`src/rtl/branch_resolve_unit.sv`:
```
// branch_resolve_unit
// Carries the BTB prediction made at fetch down IF->ID->EX alongside the
// instruction, checks it against the real outcome in EX, and produces the
// BTB update, the front-end redirect/flush and saturating branch statistics.
module branch_resolve_unit #(
    parameter int CNT_WIDTH = 32
) (
    input  logic                 clk,
    input  logic                 rst,
    input  logic [31:0]          if_pc,
    input  logic                 if_btb_valid,
    input  logic                 if_btb_taken,
    input  logic [31:0]          if_btb_target,
    input  logic                 pipe_stall,
    input  logic                 ex_branch,
    input  logic                 ex_jump,
    input  logic                 ex_taken,
    input  logic [31:0]          ex_target,
    output logic                 update,
    output logic [31:0]          update_pc,
    output logic [31:0]          update_target,
    output logic                 mispredicted,
    output logic                 redirect,
    output logic [31:0]          redirect_pc,
    output logic                 flush,
    output logic [CNT_WIDTH-1:0] branch_count,
    output logic [CNT_WIDTH-1:0] mispredict_count
);

    // Prediction metadata for the instruction in ID
    logic                 idValid_q, idValid_d;
    logic [31:0]          idPc_q, idPc_d;
    logic                 idPt_q, idPt_d;
    logic [31:0]          idTgt_q, idTgt_d;

    // Prediction metadata for the instruction in EX
    logic                 exValid_q, exValid_d;
    logic [31:0]          exPc_q, exPc_d;
    logic                 exPt_q, exPt_d;
    logic [31:0]          exTgt_q, exTgt_d;

    // Statistics counters
    logic [CNT_WIDTH-1:0] brCnt_q, brCnt_d;
    logic [CNT_WIDTH-1:0] misCnt_q, misCnt_d;

    logic                 fetchPt;
    logic                 resolving;
    logic                 actualTaken;
    logic                 mispredict;
    logic                 falseHit;
    logic                 redirectInt;

    // Resolution of the EX instruction against the prediction it carried
    always_comb begin
        fetchPt     = if_btb_valid & if_btb_taken;
        resolving   = exValid_q & (ex_branch | ex_jump);
        actualTaken = ex_jump | ex_taken;
        mispredict  = resolving &
                      ((actualTaken != exPt_q) |
                       (actualTaken & exPt_q & (ex_target != exTgt_q)));
        falseHit    = exValid_q & ~ex_branch & ~ex_jump & exPt_q;
        redirectInt = mispredict | falseHit;

        update        = resolving;
        update_pc     = exPc_q;
        update_target = ex_target;
        mispredicted  = mispredict;
        redirect      = redirectInt;
        flush         = redirectInt;
        redirect_pc   = (resolving & actualTaken) ? ex_target : exPc_q + 32'd4;
    end

    // Pipeline advance: a redirect squashes both stages, a stall holds ID and bubbles EX
    always_comb begin
        idValid_d = idValid_q;
        idPc_d    = idPc_q;
        idPt_d    = idPt_q;
        idTgt_d   = idTgt_q;
        exValid_d = exValid_q;
        exPc_d    = exPc_q;
        exPt_d    = exPt_q;
        exTgt_d   = exTgt_q;
        if (redirectInt) begin
            idValid_d = 1'b0;
            exValid_d = 1'b0;
        end else if (pipe_stall) begin
            exValid_d = 1'b0;
        end else begin
            idValid_d = 1'b1;
            idPc_d    = if_pc;
            idPt_d    = fetchPt;
            idTgt_d   = if_btb_target;
            exValid_d = idValid_q;
            exPc_d    = idPc_q;
            exPt_d    = idPt_q;
            exTgt_d   = idTgt_q;
        end
    end

    // Saturating statistics: stop at all-ones rather than wrapping
    always_comb begin
        brCnt_d  = brCnt_q;
        misCnt_d = misCnt_q;
        if (resolving && (brCnt_q != '1)) begin
            brCnt_d = brCnt_q + CNT_WIDTH'(1);
        end
        if (redirectInt && (misCnt_q != '1)) begin
            misCnt_d = misCnt_q + CNT_WIDTH'(1);
        end
    end

    // State registers; reset drops any in-flight metadata immediately
    always_ff @(posedge clk or posedge rst) begin
        if (rst) begin
            idValid_q <= 1'b0;
            idPc_q    <= 32'd0;
            idPt_q    <= 1'b0;
            idTgt_q   <= 32'd0;
            exValid_q <= 1'b0;
            exPc_q    <= 32'd0;
            exPt_q    <= 1'b0;
            exTgt_q   <= 32'd0;
            brCnt_q   <= '0;
            misCnt_q  <= '0;
        end else begin
            idValid_q <= idValid_d;
            idPc_q    <= idPc_d;
            idPt_q    <= idPt_d;
            idTgt_q   <= idTgt_d;
            exValid_q <= exValid_d;
            exPc_q    <= exPc_d;
            exPt_q    <= exPt_d;
            exTgt_q   <= exTgt_d;
            brCnt_q   <= brCnt_d;
            misCnt_q  <= misCnt_d;
        end
    end

    assign branch_count     = brCnt_q;
    assign mispredict_count = misCnt_q;

endmodule

```
`config.mk`:
```
export PLATFORM = asap7
export DESIGN_NAME = branch_resolve_unit
export DESIGN_NICKNAME = d
export VERILOG_FILES = /design/src/rtl/branch_resolve_unit.sv
export SDC_FILE = /design/constraint.sdc
export NUM_CORES = 1
export LEC_CHECK = 0
export BUFFER_PORTS_ARGS = -buffer_cell BUFx2_ASAP7_75t_R
export CORE_MARGIN = 1
export CORE_UTILIZATION = 60
export CORNER = TC
export CTS_CLUSTER_DIAMETER = 8
export DETAILED_ROUTE_END_ITERATION = 7
export PLACE_DENSITY = 0.88
export SLEW_MARGIN = 20
export SYNTH_ARGS = -nofsm -noshare
export SYNTH_HDL_FRONTEND = slang
export SYNTH_SLANG_ARGS = --single-unit
```
`constraint.sdc`:
```
# times in ps, capacitances in fF
create_clock -name clk -period 1710 [get_ports clk]
set_input_delay 171 -clock clk [delete_from_list [all_inputs] [get_ports clk]]
set_output_delay 171 -clock clk [all_outputs]
set_load 0.5 [all_outputs]
```
======== Word level (Yosys, flattened, before mapping) ========
Index checks and enable logic that the tools add are counted.
word-level totals
  register bits after elaboration ......... 196
  bits of input ports ..................... 104
  output and inout port bits .............. 164
  word-level logic and storage cells ...... 43
cells by class
  add/subtract/negate cells ............... 3
  equal/unequal tests ..................... 5
  muxes and demuxes ....................... 5
  bitwise logic cells ..................... 17
  reduce and logical (&&, ||, !) cells .... 3
operator list
  cell                   count
  $add 32x1->32 const B  2
  $ne 32x32->1 const B   2
  $add 32x3->32 const B  1
  $mux 32                1
  $ne 32x32->1           1
  $and 1x1->1            9
  $mux 1                 4
  $not 1->1              4
  $or 1x1->1             4
  $logic_and 1x1->1      2
  $ne 2x1->1 const B     1
  $reduce_and 2->1       1
  $ne 1x1->1             1

======== Depth between registers and ports, before layout ========
Gate-level depths: netlist of run 1.
  depth in word-level cells ............... 8
  gate-level depth with buffers ........... 10

======== Least setup slack after synthesis of run 1 ========
No wires, ideal clock.
  path kind ............................... input port to output port
  start ................................... input ex_target[12]
  end ..................................... output redirect
  arrival time ............................ 399.7 ps
  required time ........................... 1,539.0 ps
  slack ................................... 1,139.3 ps
  stages on the path ...................... 6
  path buffers ............................ 1
  cells stage by stage .................... XNOR2x2 -> OR5x1 -> OR5x1 -> OR5x1 -> AND2x4 -> BUFx2
between the ends
  cells in the longest elaborated chain, start to end .. 5
ends and longest elaborated chain
  element             line  text
  start: declaration  18    input logic [31:0] ex_target,
  $ne 32x32->1        60    (actualTaken & exPt_q & (ex_target != exTgt_q)));
  $and 1x1->1         60
  $or 1x1->1          59    ((actualTaken != exPt_q) |
  $and 1x1->1         58    mispredict = resolving &
  $or 1x1->1          62    redirectInt = mispredict | falseHit;
  end: declaration    23    output logic redirect,
No other way between the ends.

======== Worst setup path after layout of run 1 ========
  start ................................... register exPc_q[2] (netlist: update_pc[2])
  end ..................................... output redirect_pc[31]
between the ends
  cells in the longest elaborated chain, start to end .. 2
ends and longest elaborated chain
  element                   line  text
  start: declaration        38    logic [31:0] exPc_q, exPc_d;
  start signal: assignment  131   exPc_q <= exPc_d;
  $add 32x3->32             70    redirect_pc = (resolving & actualTaken) ? ex_target : exPc_q + 32'd4;
  $mux 32                   70
  end: declaration          24    output logic [31:0] redirect_pc,
No other way between the ends.

==> Implementation_results.wiki, run 1 <==
{| class="wikitable"
! Metric !! Value
|-
| Deepest clock path buffer count || 2
|-
| YS warnings || 1
|-
| Mean instance size in the synthesized netlist || 0.1520 um^2
|-
| Critical path required time || 1539 ps
|-
| Most frequently used cell type in the post-synthesis netlist || DFFASRHQNx1_ASAP7_75t_R
|-
| Placer's final routability congestion estimate || 0.5728
|-
| Async set or reset register ratio after synthesis || 100.0%
|-
| Layout area overhead || 21.88%
|-
| Clock tree from TritonCTS || built
|-
| Full die area || 316.7 um^2
|-
| Width of the die || 17.80 um
|-
| Number of global-route vias before repair || 9691
|-
| Post-CTS setup-driven buffer insertion count || 0
|-
| Max Cap Violations || 0
|-
| Number of optimization iterations in the first detailed-route pass || 4
|-
| Total power density per cell area || 2715 mW/mm^2
|-
| Port buffer count || 267
|-
| Setup TNS || 0 ps
|-
| Unrepaired setup endpoints after global routing || no
|-
| Class of the most critical hold timing path || reg2reg
|-
| # nets final || 1505
|-
| Number of gates resized after CTS || 0
|-
| Average wire per standard cell || 2.132 um
|-
| Number of distinct standard cells referenced by the synthesized netlist || 32
|-
| M3 routing resource usage after global routing || 23.55%
|-
| Sequential fraction of the synthesis area || 49.63%
|-
| Number of placement rows || 58
|-
| Number of hold buffers added after cts || 0
|-
| Fmax || 1383 MHz
|-
| Worst Hold Margin || 54.05 ps
|-
| M2 Track Usage GR || 28.38%
|-
| Leakage power total || 129.6 nW
|-
| DIE HEIGHT || 17.80 um
|-
| Yosys reg bits || 196
|-
| Maximum number of pins on one net before global-route repair || 118
|-
| Max-slew violation total from the final report || 0
|-
| M4 global-route usage || 3.861%
|-
| Clock sinks || 196
|-
| Critical path startpoint category || flip-flop
|-
| Total area of multi-input combinational cells || 64.79 um^2
|-
| Via count normalized by instance count || 6.863
|-
| Share of the synthesized area in the top cell type || 49.63%
|-
| Diodes inserted || 0
|-
| Floorplan core area || 246.9 um^2
|-
| Starting density of the core || 60.63%
|-
| Synth top area cells || DFFASRHQNx1_ASAP7_75t_R, XNOR2x2_ASAP7_75t_R, AND2x2_ASAP7_75t_R, OA21x2_ASAP7_75t_R, AOI21x1_ASAP7_75t_R
|-
| Fin crit share || 42.29%
|-
| CP Class || reg2out
|-
| Critical Path Sink Type || output pin
|-
| Gr busiest metal || M2
|-
| Number of primary I/O pins || 268
|-
| Number of violations reported at the end of detailed-routing iteration 0 || 294
|-
| Peak VDD IR || 1.143 mV
|-
| Routed Antenna Nets || 0
|-
| Largest fanout on the critical path || 11
|-
| Top flip-flop cell by instance count after synthesis || DFFASRHQNx1_ASAP7_75t_R
|-
| Detailed Place HPWL || 2511 um
|-
| Maximum level of the CTS H-tree || 4
|-
| Layout Utilization || 73.90%
|-
| Setup skew after layout || 7.867 ps
|-
| Clock buffers created by TritonCTS || 17
|-
| Shortest clock period the worst path allows after layout || 723.2 ps
|-
| Library cell used as clock root buffer || BUFx4_ASAP7_75t_R
|-
| Worst-case headroom to the max-slew limit || 24.06%
|-
| Share of cells above drive strength 1 || 40.81%
|-
| Worst slew pin tran || 243.0 ps
|-
| Total congestion overflow after global routing || 0
|-
| Mapped Cells || 985
|-
| Setup violations, final || 0
|-
| Global-route wire length before repair || 5050 um
|-
| Cell area after synthesis || 149.7 um^2
|-
| Clock slew seen by the registers of the worst setup and hold paths || 20 ps
|-
| Endpoints failing hold || 0
|-
| Run status || complete, no violations
|-
| GR Util All Layers || 12.32%
|-
| Most numerous cell types in the synthesized netlist || DFFASRHQNx1_ASAP7_75t_R, INVx1_ASAP7_75t_R, AND2x2_ASAP7_75t_R, NAND2x1_ASAP7_75t_R, OA21x2_ASAP7_75t_R
|-
| Post-synthesis cell type with the largest combined area || DFFASRHQNx1_ASAP7_75t_R
|-
| Filler instances || 1261
|-
| Signal arrival time at the worst endpoint || 552 ps
|-
| Area taken by flip-flops and latches || 74.30 um^2
|-
| Total number of vias || 10500
|-
| Worst skew pair latency || 87 ps
|-
| DRC Markers || 0
|-
| Final WL || 3262 um
|}
## worst paths after layout
| kind | slack (ps) | to | cells after the start | from |
|---|---|---|---|---|
| max | 987 | redirect_pc[31] | 8 | update_pc[2] |
| min | 54 | update_pc[17] | 1 | idPc_q[17] |
| max reg2reg | 1113 | exTgt_q[3] | 8 | exTgt_q[31] |
| min reg2reg | 54 | update_pc[17] | 1 | idPc_q[17] |
| max in group asynchronous | 1451 | update_pc[5] | 4 | rst |
| min in group asynchronous | 103 | branch_count[10] | 2 | rst |
## worst max-delay path, stage by stage, from the launching register on
cell                     delay (ps)
DFFASRHQNx1_ASAP7_75t_R          79
OR5x1_ASAP7_75t_R                67
OR3x2_ASAP7_75t_R                53
OR4x1_ASAP7_75t_R                64
OR3x1_ASAP7_75t_R                70
OR4x1_ASAP7_75t_R                53
XNOR2x2_ASAP7_75t_R              33
AO21x1_ASAP7_75t_R               21
BUFx2_ASAP7_75t_R                19
## placed cells by master, fill, tap and decap left out, types with 23 or more instances in the layout
cell,count
AO21x1_ASAP7_75t_R,34
OR3x1_ASAP7_75t_R,44
XNOR2x2_ASAP7_75t_R,71
AOI21x1_ASAP7_75t_R,65
OAI21x1_ASAP7_75t_R,23
BUFx2_ASAP7_75t_R,268
INVx1_ASAP7_75t_R,99
TIEHIx1_ASAP7_75t_R,196
AND2x2_ASAP7_75t_R,96
DFFASRHQNx1_ASAP7_75t_R,196
NAND2x1_ASAP7_75t_R,79
OR4x1_ASAP7_75t_R,39
OA21x2_ASAP7_75t_R,78
## layer usage
metal	up-vias	routed length, um
M2	5668	1068
M1	3833	-
M3	806	1553
M4	193	415
M5	0	225
M6	0	0
M7	-	0
## flip-flops by register name, summed over array words and instances, names as in the netlist
signal and cells:
idValid_q 1, exValid_q 1, update_pc 32, exTgt_q 32, branch_count 32, mispredict_count 32
idPc_q 32, idPt_q 1, idTgt_q 32, exPt_q 1
## logic make-up (layout without fill, tap and decap cells)
group / count (synthesis) / count (layout) / synth area share, %
XOR/XNOR: 74 / 74 / 7.946
AND/OR/NAND/NOR: 328 / 328 / 20.04
other: 1 / 196 / 0.02921
AO/OA/AOI/OAI: 212 / 212 / 15.28
buffers and inverters: 174 / 408 / 7.080
flip-flops: 196 / 196 / 49.63
## metrics by stage
stage                power, W  cell area, um^2  setup WS, ps  std cells
finish              0.0004955            182.5         986.8       1530
global route        0.0005108            182.5         974.2       1530
CTS                 0.0004941            181.3         989.2       1526
detailed placement  0.0003907            175.5          1026       1494
global placement    0.0003876            175.5          1030       1494
floorplan           0.0003432            158.3          1002       1180
## cell type report
type	instances	share of cell area (%)
clock inverter	12	1.087
sequential	196	40.72
inverter	100	2.421
timing repair buffer	276	11.61
tie	196	4.698
clock buffer	20	2.109
tap	116	1.854
multi-input combinational	614	35.51
## where the power goes
part / switching, W / total [W] / leakage (nW) / internal, W
clock network: 0.0000542 / 0.000105 / 7.44 / 0.0000511
registers: 0.0000390 / 0.000210 / 35.8 / 0.000171
logic: 0.0000775 / 0.000180 / 86.4 / 0.000103
total: 0.000171 / 0.000495 / 130 / 0.000325
No activity file was read; power rests on OpenSTA's default activity.
==> run 2, diff against run 1 <==
Settings changed: CORE_UTILIZATION 60 to 50, PLACE_DENSITY 0.88 to 0.79.
Clock period 1710 ps to 660 ps, I/O delays scaled along.
==> Implementation_results.wiki, run 2 (synthesis gave the netlist of run 1 again) <==
{| class="wikitable"
! Metric !! Value
|-
| Run status || complete, no violations
|-
| Number of placement rows || 63 (+8.6%)
|-
| Diodes inserted || 0 (unchanged)
|-
| Peak VDD IR || 2.821 mV (+150%)
|-
| DIE HEIGHT || 19.30 um (+8.5%)
|-
| Setup violations, final || 0 (unchanged)
|-
| Port buffer count || 267 (unchanged)
|-
| Worst path top cell family by delay || simple AND/OR/NAND/NOR gates
|-
| Clock sinks || 196 (unchanged)
|-
| Share of cells above drive strength 1 || 43.29% (+2.5 points)
|-
| Worst path buffer plus inverter count || 1 (unchanged)
|-
| Number of hold buffers added after cts || 48 (+48)
|-
| WL M2 || 1158 um (+8.4%)
|-
| Critical path's largest stage delay || 74 ps (-5 ps)
|-
| Max Cap Violations || 0 (unchanged)
|-
| Most common cell after layout, fill and taps aside || BUFx2_ASAP7_75t_R
|-
| Floorplan core area || 293.0 um^2 (+19%)
|-
| Number of global-route vias before repair || 9851 (+1.7%)
|-
| Detailed Place HPWL || 2559 um (+1.9%)
|-
| Instance count on the critical path || 8 (unchanged)
|-
| Number of optimization iterations in the first detailed-route pass || 4 (unchanged)
|-
| Cell count after placement || 1504 (+0.67%)
|-
| Clock buffers created by TritonCTS || 17 (unchanged)
|-
| Fin cells || 1602 (+4.7%)
|-
| Unrepaired setup endpoints after global routing || no
|-
| Clock slew seen by the registers of the worst setup and hold paths || 20 ps (about the same)
|-
| Library cell contributing the largest single delay on the critical path || DFFASRHQNx1_ASAP7_75t_R
|-
| Worst-case headroom to the max-slew limit || 26.51% (+2.4 points)
|-
| Number of primary I/O pins || 268 (unchanged)
|-
| Top library cells by usage in the layout, fill and taps aside || BUFx2_ASAP7_75t_R, DFFASRHQNx1_ASAP7_75t_R, TIEHIx1_ASAP7_75t_R
|-
| Critical Path Sink Type || output pin
|-
| Starting density of the core || 51.10% (-9.5 points)
|-
| # nets final || 1568 (+4.2%)
|-
| Total number of vias || 10710 (+2.0%)
|-
| Layout area overhead || 25.02%
|-
| Critical path startpoint category || flip-flop
|-
| Deepest clock path buffer count || 2 (unchanged)
|-
| Critical path required time || 594 ps (-945 ps)
|-
| Total power density per cell area || 6853 mW/mm^2 (+150%)
|-
| Final WL || 3383 um (+3.7%)
|-
| Shortest clock period the worst path allows after layout || 607.8 ps
|-
| Dominant cell type by count on the critical path || OR3x1_ASAP7_75t_R
|-
| Worst-path cell chain || OR5x1 > OR3x2 > OR4x1 > OR3x1 > OR3x1 > XNOR2x1 > AO21x2 > BUFx2
|-
| Routed Antenna Nets || 0 (unchanged)
|-
| Total congestion overflow after global routing || 0 (unchanged)
|-
| Fmax || 1645 MHz
|-
| Setup TNS || 0 ps (unchanged)
|-
| Signal arrival time at the worst endpoint || 542 ps (-10 ps)
|-
| Setup skew after layout || 8.143 ps (+0.2759 ps)
|-
| Final standard cell area without fillers || 187.2 um^2 (+2.6%)
|-
| Number of violations reported at the end of detailed-routing iteration 0 || 335 (+14%)
|-
| CP Class || reg2out
|-
| Placer's final routability congestion estimate || 0.5830 (+1.8%)
|-
| Number of gates resized after CTS || 0 (unchanged)
|-
| Class of the most critical hold timing path || in2async
|-
| Leakage power total || 133.6 nW (+3.1%)
|-
| Number of cells on the worst reg-to-reg path || 10 (+2)
|-
| Average wire per standard cell || 2.112 um (-0.95%)
|-
| Global-route wire length before repair || 5114 um (+1.3%)
|-
| Endpoints failing hold || 0 (unchanged)
|-
| Post-CTS setup-driven buffer insertion count || 0 (unchanged)
|-
| DRC Markers || 0 (unchanged)
|-
| Fin crit share || 92.10%
|-
| Width of the die || 19.30 um (+8.5%)
|-
| Post-Place Cell Area || 176.0 um^2 (+0.27%)
|-
| Max-slew violation total from the final report || 0 (unchanged)
|-
| Worst slew pin tran || 235.2 ps (-7.823 ps)
|-
| Clock tree from TritonCTS || built
|-
| Full die area || 372.6 um^2 (+18%)
|-
| Library cell used as clock root buffer || BUFx4_ASAP7_75t_R
|-
| M3 wire len || 1614 um (+3.9%)
|-
| Largest fanout on the critical path || 11 (unchanged)
|-
| GR Util All Layers || 10.91% (-1.4 points)
|-
| Maximum level of the CTS H-tree || 4 (unchanged)
|-
| Worst skew pair latency || 88 ps (about the same)
|-
| M4 layer wire length in the routed design || 401 um (-3.4%)
|-
| Via count normalized by instance count || 6.684 (-2.6%)
|-
| Maximum number of pins on one net before global-route repair || 197 (+67%)
|}
-- run 2: layout make-up --
type	instances	area, um^2
Clock inverter	11	1.691
Clock buffer	20	3.922
Sequential cell	196	74.30
Tie cell	196	8.573
Tap cell	126	3.674
Fill cell	1567	105.8
Timing Repair Buffer	339	25.81
Multi-Input combinational cell	614	64.79
Inverter	100	4.418
-- run 2: path summary, 6_finish.rpt --
path                         startpoint         endpoint  slack [ps]
setup reg to reg             exTgt_q[4]    update_pc[27]          97
min in group clk             pipe_stall        idValid_q           9
max in group asynchronous           rst      exTgt_q[19]         476
hold reg to reg             idTgt_q[15]      exTgt_q[15]          53
setup / recovery           update_pc[5]  redirect_pc[30]          52
hold / removal                      rst  branch_count[6]           7
-- run 2: layer usage --
layer  GRT usage, %  vias up  part of all wire (%)
M2            24.78     5844                    34
M6                0        0                     0
M5            4.294        0                   6.2
M4            3.533      194                    12
M1                -     3956                     -
M7                0        -                     0
M3            21.37      713                    48
-- run 2: per-stage QoR --
stage	util [%]	total power, W	hold slack [ps]	setup WS [ps]
2_1_floorplan	-	0.0008889	56.40	57.22
3_3_place_gp	60.05	0.001005	58.54	154.2
3_5_place_dp	60.05	0.001012	59.28	150.3
4_1_cts	63.16	0.001281	0.0007425	53.95
5_1_grt	63.88	0.001326	2.319	36.94
6_report	63.88	0.001283	7.447	52.16
-- run 2: power by group --
| group | total, W | internal (W) | switching [W] |
|---|---|---|---|
| combinational | 0.000474 | 0.000273 | 0.000202 |
| sequential | 0.000541 | 0.000443 | 0.0000983 |
| clock | 0.000268 | 0.000132 | 0.000135 |
==> run 3, diff against run 2 <==
Settings changed: REMOVE_ABC_BUFFERS from default to 1.
==> Implementation_results.wiki, run 3 (synthesis gave the netlist of run 1 again) <==
{| class="wikitable"
! Metric !! Value
|-
| Run status || complete, no violations
|-
| Deepest clock path buffer count || 2 (unchanged)
|-
| CP Class || reg2out
|-
| Worst-case headroom to the max-slew limit || 30.51% (+4.0 points)
|-
| WL M2 || 1133 um (-2.2%)
|-
| Max-slew violation total from the final report || 0 (unchanged)
|-
| Critical path required time || 594 ps (about the same)
|-
| Global-route wire length before repair || 5121 um (+0.14%)
|-
| Starting density of the core || 51.10% (unchanged)
|-
| DIE HEIGHT || 19.30 um (unchanged)
|-
| Clock tree from TritonCTS || built
|-
| Unrepaired setup endpoints after global routing || no
|-
| Number of placement rows || 63 (unchanged)
|-
| Number of optimization iterations in the first detailed-route pass || 4 (unchanged)
|-
| Dominant cell type by count on the critical path || OR3x1_ASAP7_75t_R
|-
| Leakage power total || 133.0 nW (-0.46%)
|-
| Instance count on the critical path || 8 (unchanged)
|-
| Diodes inserted || 0 (unchanged)
|-
| Floorplan core area || 293.0 um^2 (unchanged)
|-
| Worst slew pin tran || 222.4 ps (-12.83 ps)
|-
| Worst-path cell chain || OR5x1 > OR3x2 > OR4x1 > OR3x1 > OR3x1 > XNOR2x1 > AO21x2 > BUFx2
|-
| Endpoints failing hold || 0 (unchanged)
|-
| Top library cells by usage in the layout, fill and taps aside || BUFx2_ASAP7_75t_R, DFFASRHQNx1_ASAP7_75t_R, TIEHIx1_ASAP7_75t_R
|-
| Clock slew seen by the registers of the worst setup and hold paths || 19 ps (about the same)
|-
| Total congestion overflow after global routing || 0 (unchanged)
|-
| Final standard cell area without fillers || 187.9 um^2 (+0.40%)
|-
| Fin crit share || 91.64% (-0.46 points)
|-
| Clock buffers created by TritonCTS || 17 (unchanged)
|-
| M4 layer wire length in the routed design || 405 um (+1.0%)
|-
| Via count normalized by instance count || 6.687 (about the same)
|-
| Layout Utilization || 64.13% (+0.25 points)
|-
| Signal arrival time at the worst endpoint || 539 ps (-3 ps)
|-
| Total power after layout || 0.001283 W (about the same)
|-
| Routed Antenna Nets || 0 (unchanged)
|-
| Worst Hold Margin || 7.030 ps (-0.4169 ps)
|-
| Detailed Place HPWL || 2451 um (-4.2%)
|-
| DRC Markers || 0 (unchanged)
|-
| Clock sinks || 196 (unchanged)
|-
| Post-Place Cell Area || 176.2 um^2 (+0.13%)
|-
| Number of primary I/O pins || 268 (unchanged)
|-
| Number of violations reported at the end of detailed-routing iteration 0 || 251 (-25%)
|-
| Placer's final routability congestion estimate || 0.5498 (-5.7%)
|-
| Maximum number of pins on one net before global-route repair || 78 (-60%)
|-
| Total power density per cell area || 6828 mW/mm^2 (-0.36%)
|-
| Maximum level of the CTS H-tree || 4 (unchanged)
|-
| Layout area overhead || 25.51%
|-
| Fmax || 1653 MHz (+0.50%)
|-
| Port buffer count || 267 (unchanged)
|-
| Setup TNS || 0 ps (unchanged)
|-
| Width of the die || 19.30 um (unchanged)
|-
| Average wire per standard cell || 2.039 um (-3.5%)
|-
| Critical path's largest stage delay || 74 ps (about the same)
|-
| Full die area || 372.6 um^2 (unchanged)
|-
| Shortest clock period the worst path allows after layout || 604.8 ps (-3.037 ps)
|-
| Share of cells above drive strength 1 || 43.48% (+0.19 points)
|-
| Number of cells on the worst reg-to-reg path || 8 (-2)
|-
| Largest fanout on the critical path || 11 (unchanged)
|-
| Most common cell after layout, fill and taps aside || BUFx2_ASAP7_75t_R
|-
| Max Cap Violations || 0 (unchanged)
|-
| Critical path startpoint category || flip-flop
|-
| Library cell contributing the largest single delay on the critical path || DFFASRHQNx1_ASAP7_75t_R
|-
| Class of the most critical hold timing path || in2async
|-
| Library cell used as clock root buffer || BUFx4_ASAP7_75t_R
|-
| M3 wire len || 1581 um (-2.0%)
|-
| Setup violations, final || 0 (unchanged)
|-
| Number of global-route vias before repair || 10130 (+2.8%)
|-
| # nets final || 1572 (+0.26%)
|-
| Worst path buffer plus inverter count || 1 (unchanged)
|-
| GR Util All Layers || 10.82% (-0.090 points)
|-
| Worst path top cell family by delay || simple AND/OR/NAND/NOR gates
|-
| Final WL || 3276 um (-3.2%)
|-
| Setup skew after layout || 8.011 ps (-0.1321 ps)
|-
| Post-CTS setup-driven buffer insertion count || 0 (unchanged)
|-
| Total number of vias || 10750 (+0.36%)
|-
| Critical Path Sink Type || output pin
|-
| Peak VDD IR || 2.322 mV (-18%)
|-
| Worst skew pair latency || 89 ps (about the same)
|}
-- run 3: through the flow --
step / setup slack, ps / instances
after floorplan: -239.1 / 1106
after global placement: 156.7 / 1508
after detailed placement: 152.4 / 1508
after CTS: 53.52 / 1605
after global routing: 38.35 / 1607
final: 55.20 / 1607
-- run 3: worst paths after layout --
kind                               from                  end  slack (ps)
min reg2reg                  idPc_q[12]        update_pc[12]          52
max in group asynchronous           rst          idTgt_q[21]         473
max                        update_pc[5]      redirect_pc[30]          55
min                                 rst  mispredict_count[9]           7
max reg2reg                 exTgt_q[15]           exTgt_q[9]         170
min in group clk             pipe_stall            idValid_q          10
-- run 3: timing repair --
item / CTS / global route
hold buffers: 65 / 0
gates resized for setup: 0 / 0
endpoints found under the hold margin: 65 / 0
-- run 3: layout make-up --
class,count,area [um^2]
timing repair buffer,343,25.46
fill,1507,105.1
multi-input combinational,614,64.79
tap,126,3.674
clock buffer,18,3.441
inverter,100,4.418
sequential,196,74.30
clock inverter,14,3.266
tie,196,8.573
-- run 3: report_power, final --
part           total (W)  internal, W  switching, W
combinational   0.000473     0.000270      0.000203
clock           0.000272     0.000123      0.000149
sequential      0.000538     0.000442     0.0000954
total            0.00128     0.000835      0.000448
-- run 3: layer usage --
metal  vias to the layer above  share of wire (%)  GRT usage [%]
M2                        5875                 35          24.66
M3                         744                 48          21.38
M6                           0                  0              0
M5                           0                4.7          3.349
M4                         161                 12          4.011
M7                           -                  0              0
M1                        3966                  -              -
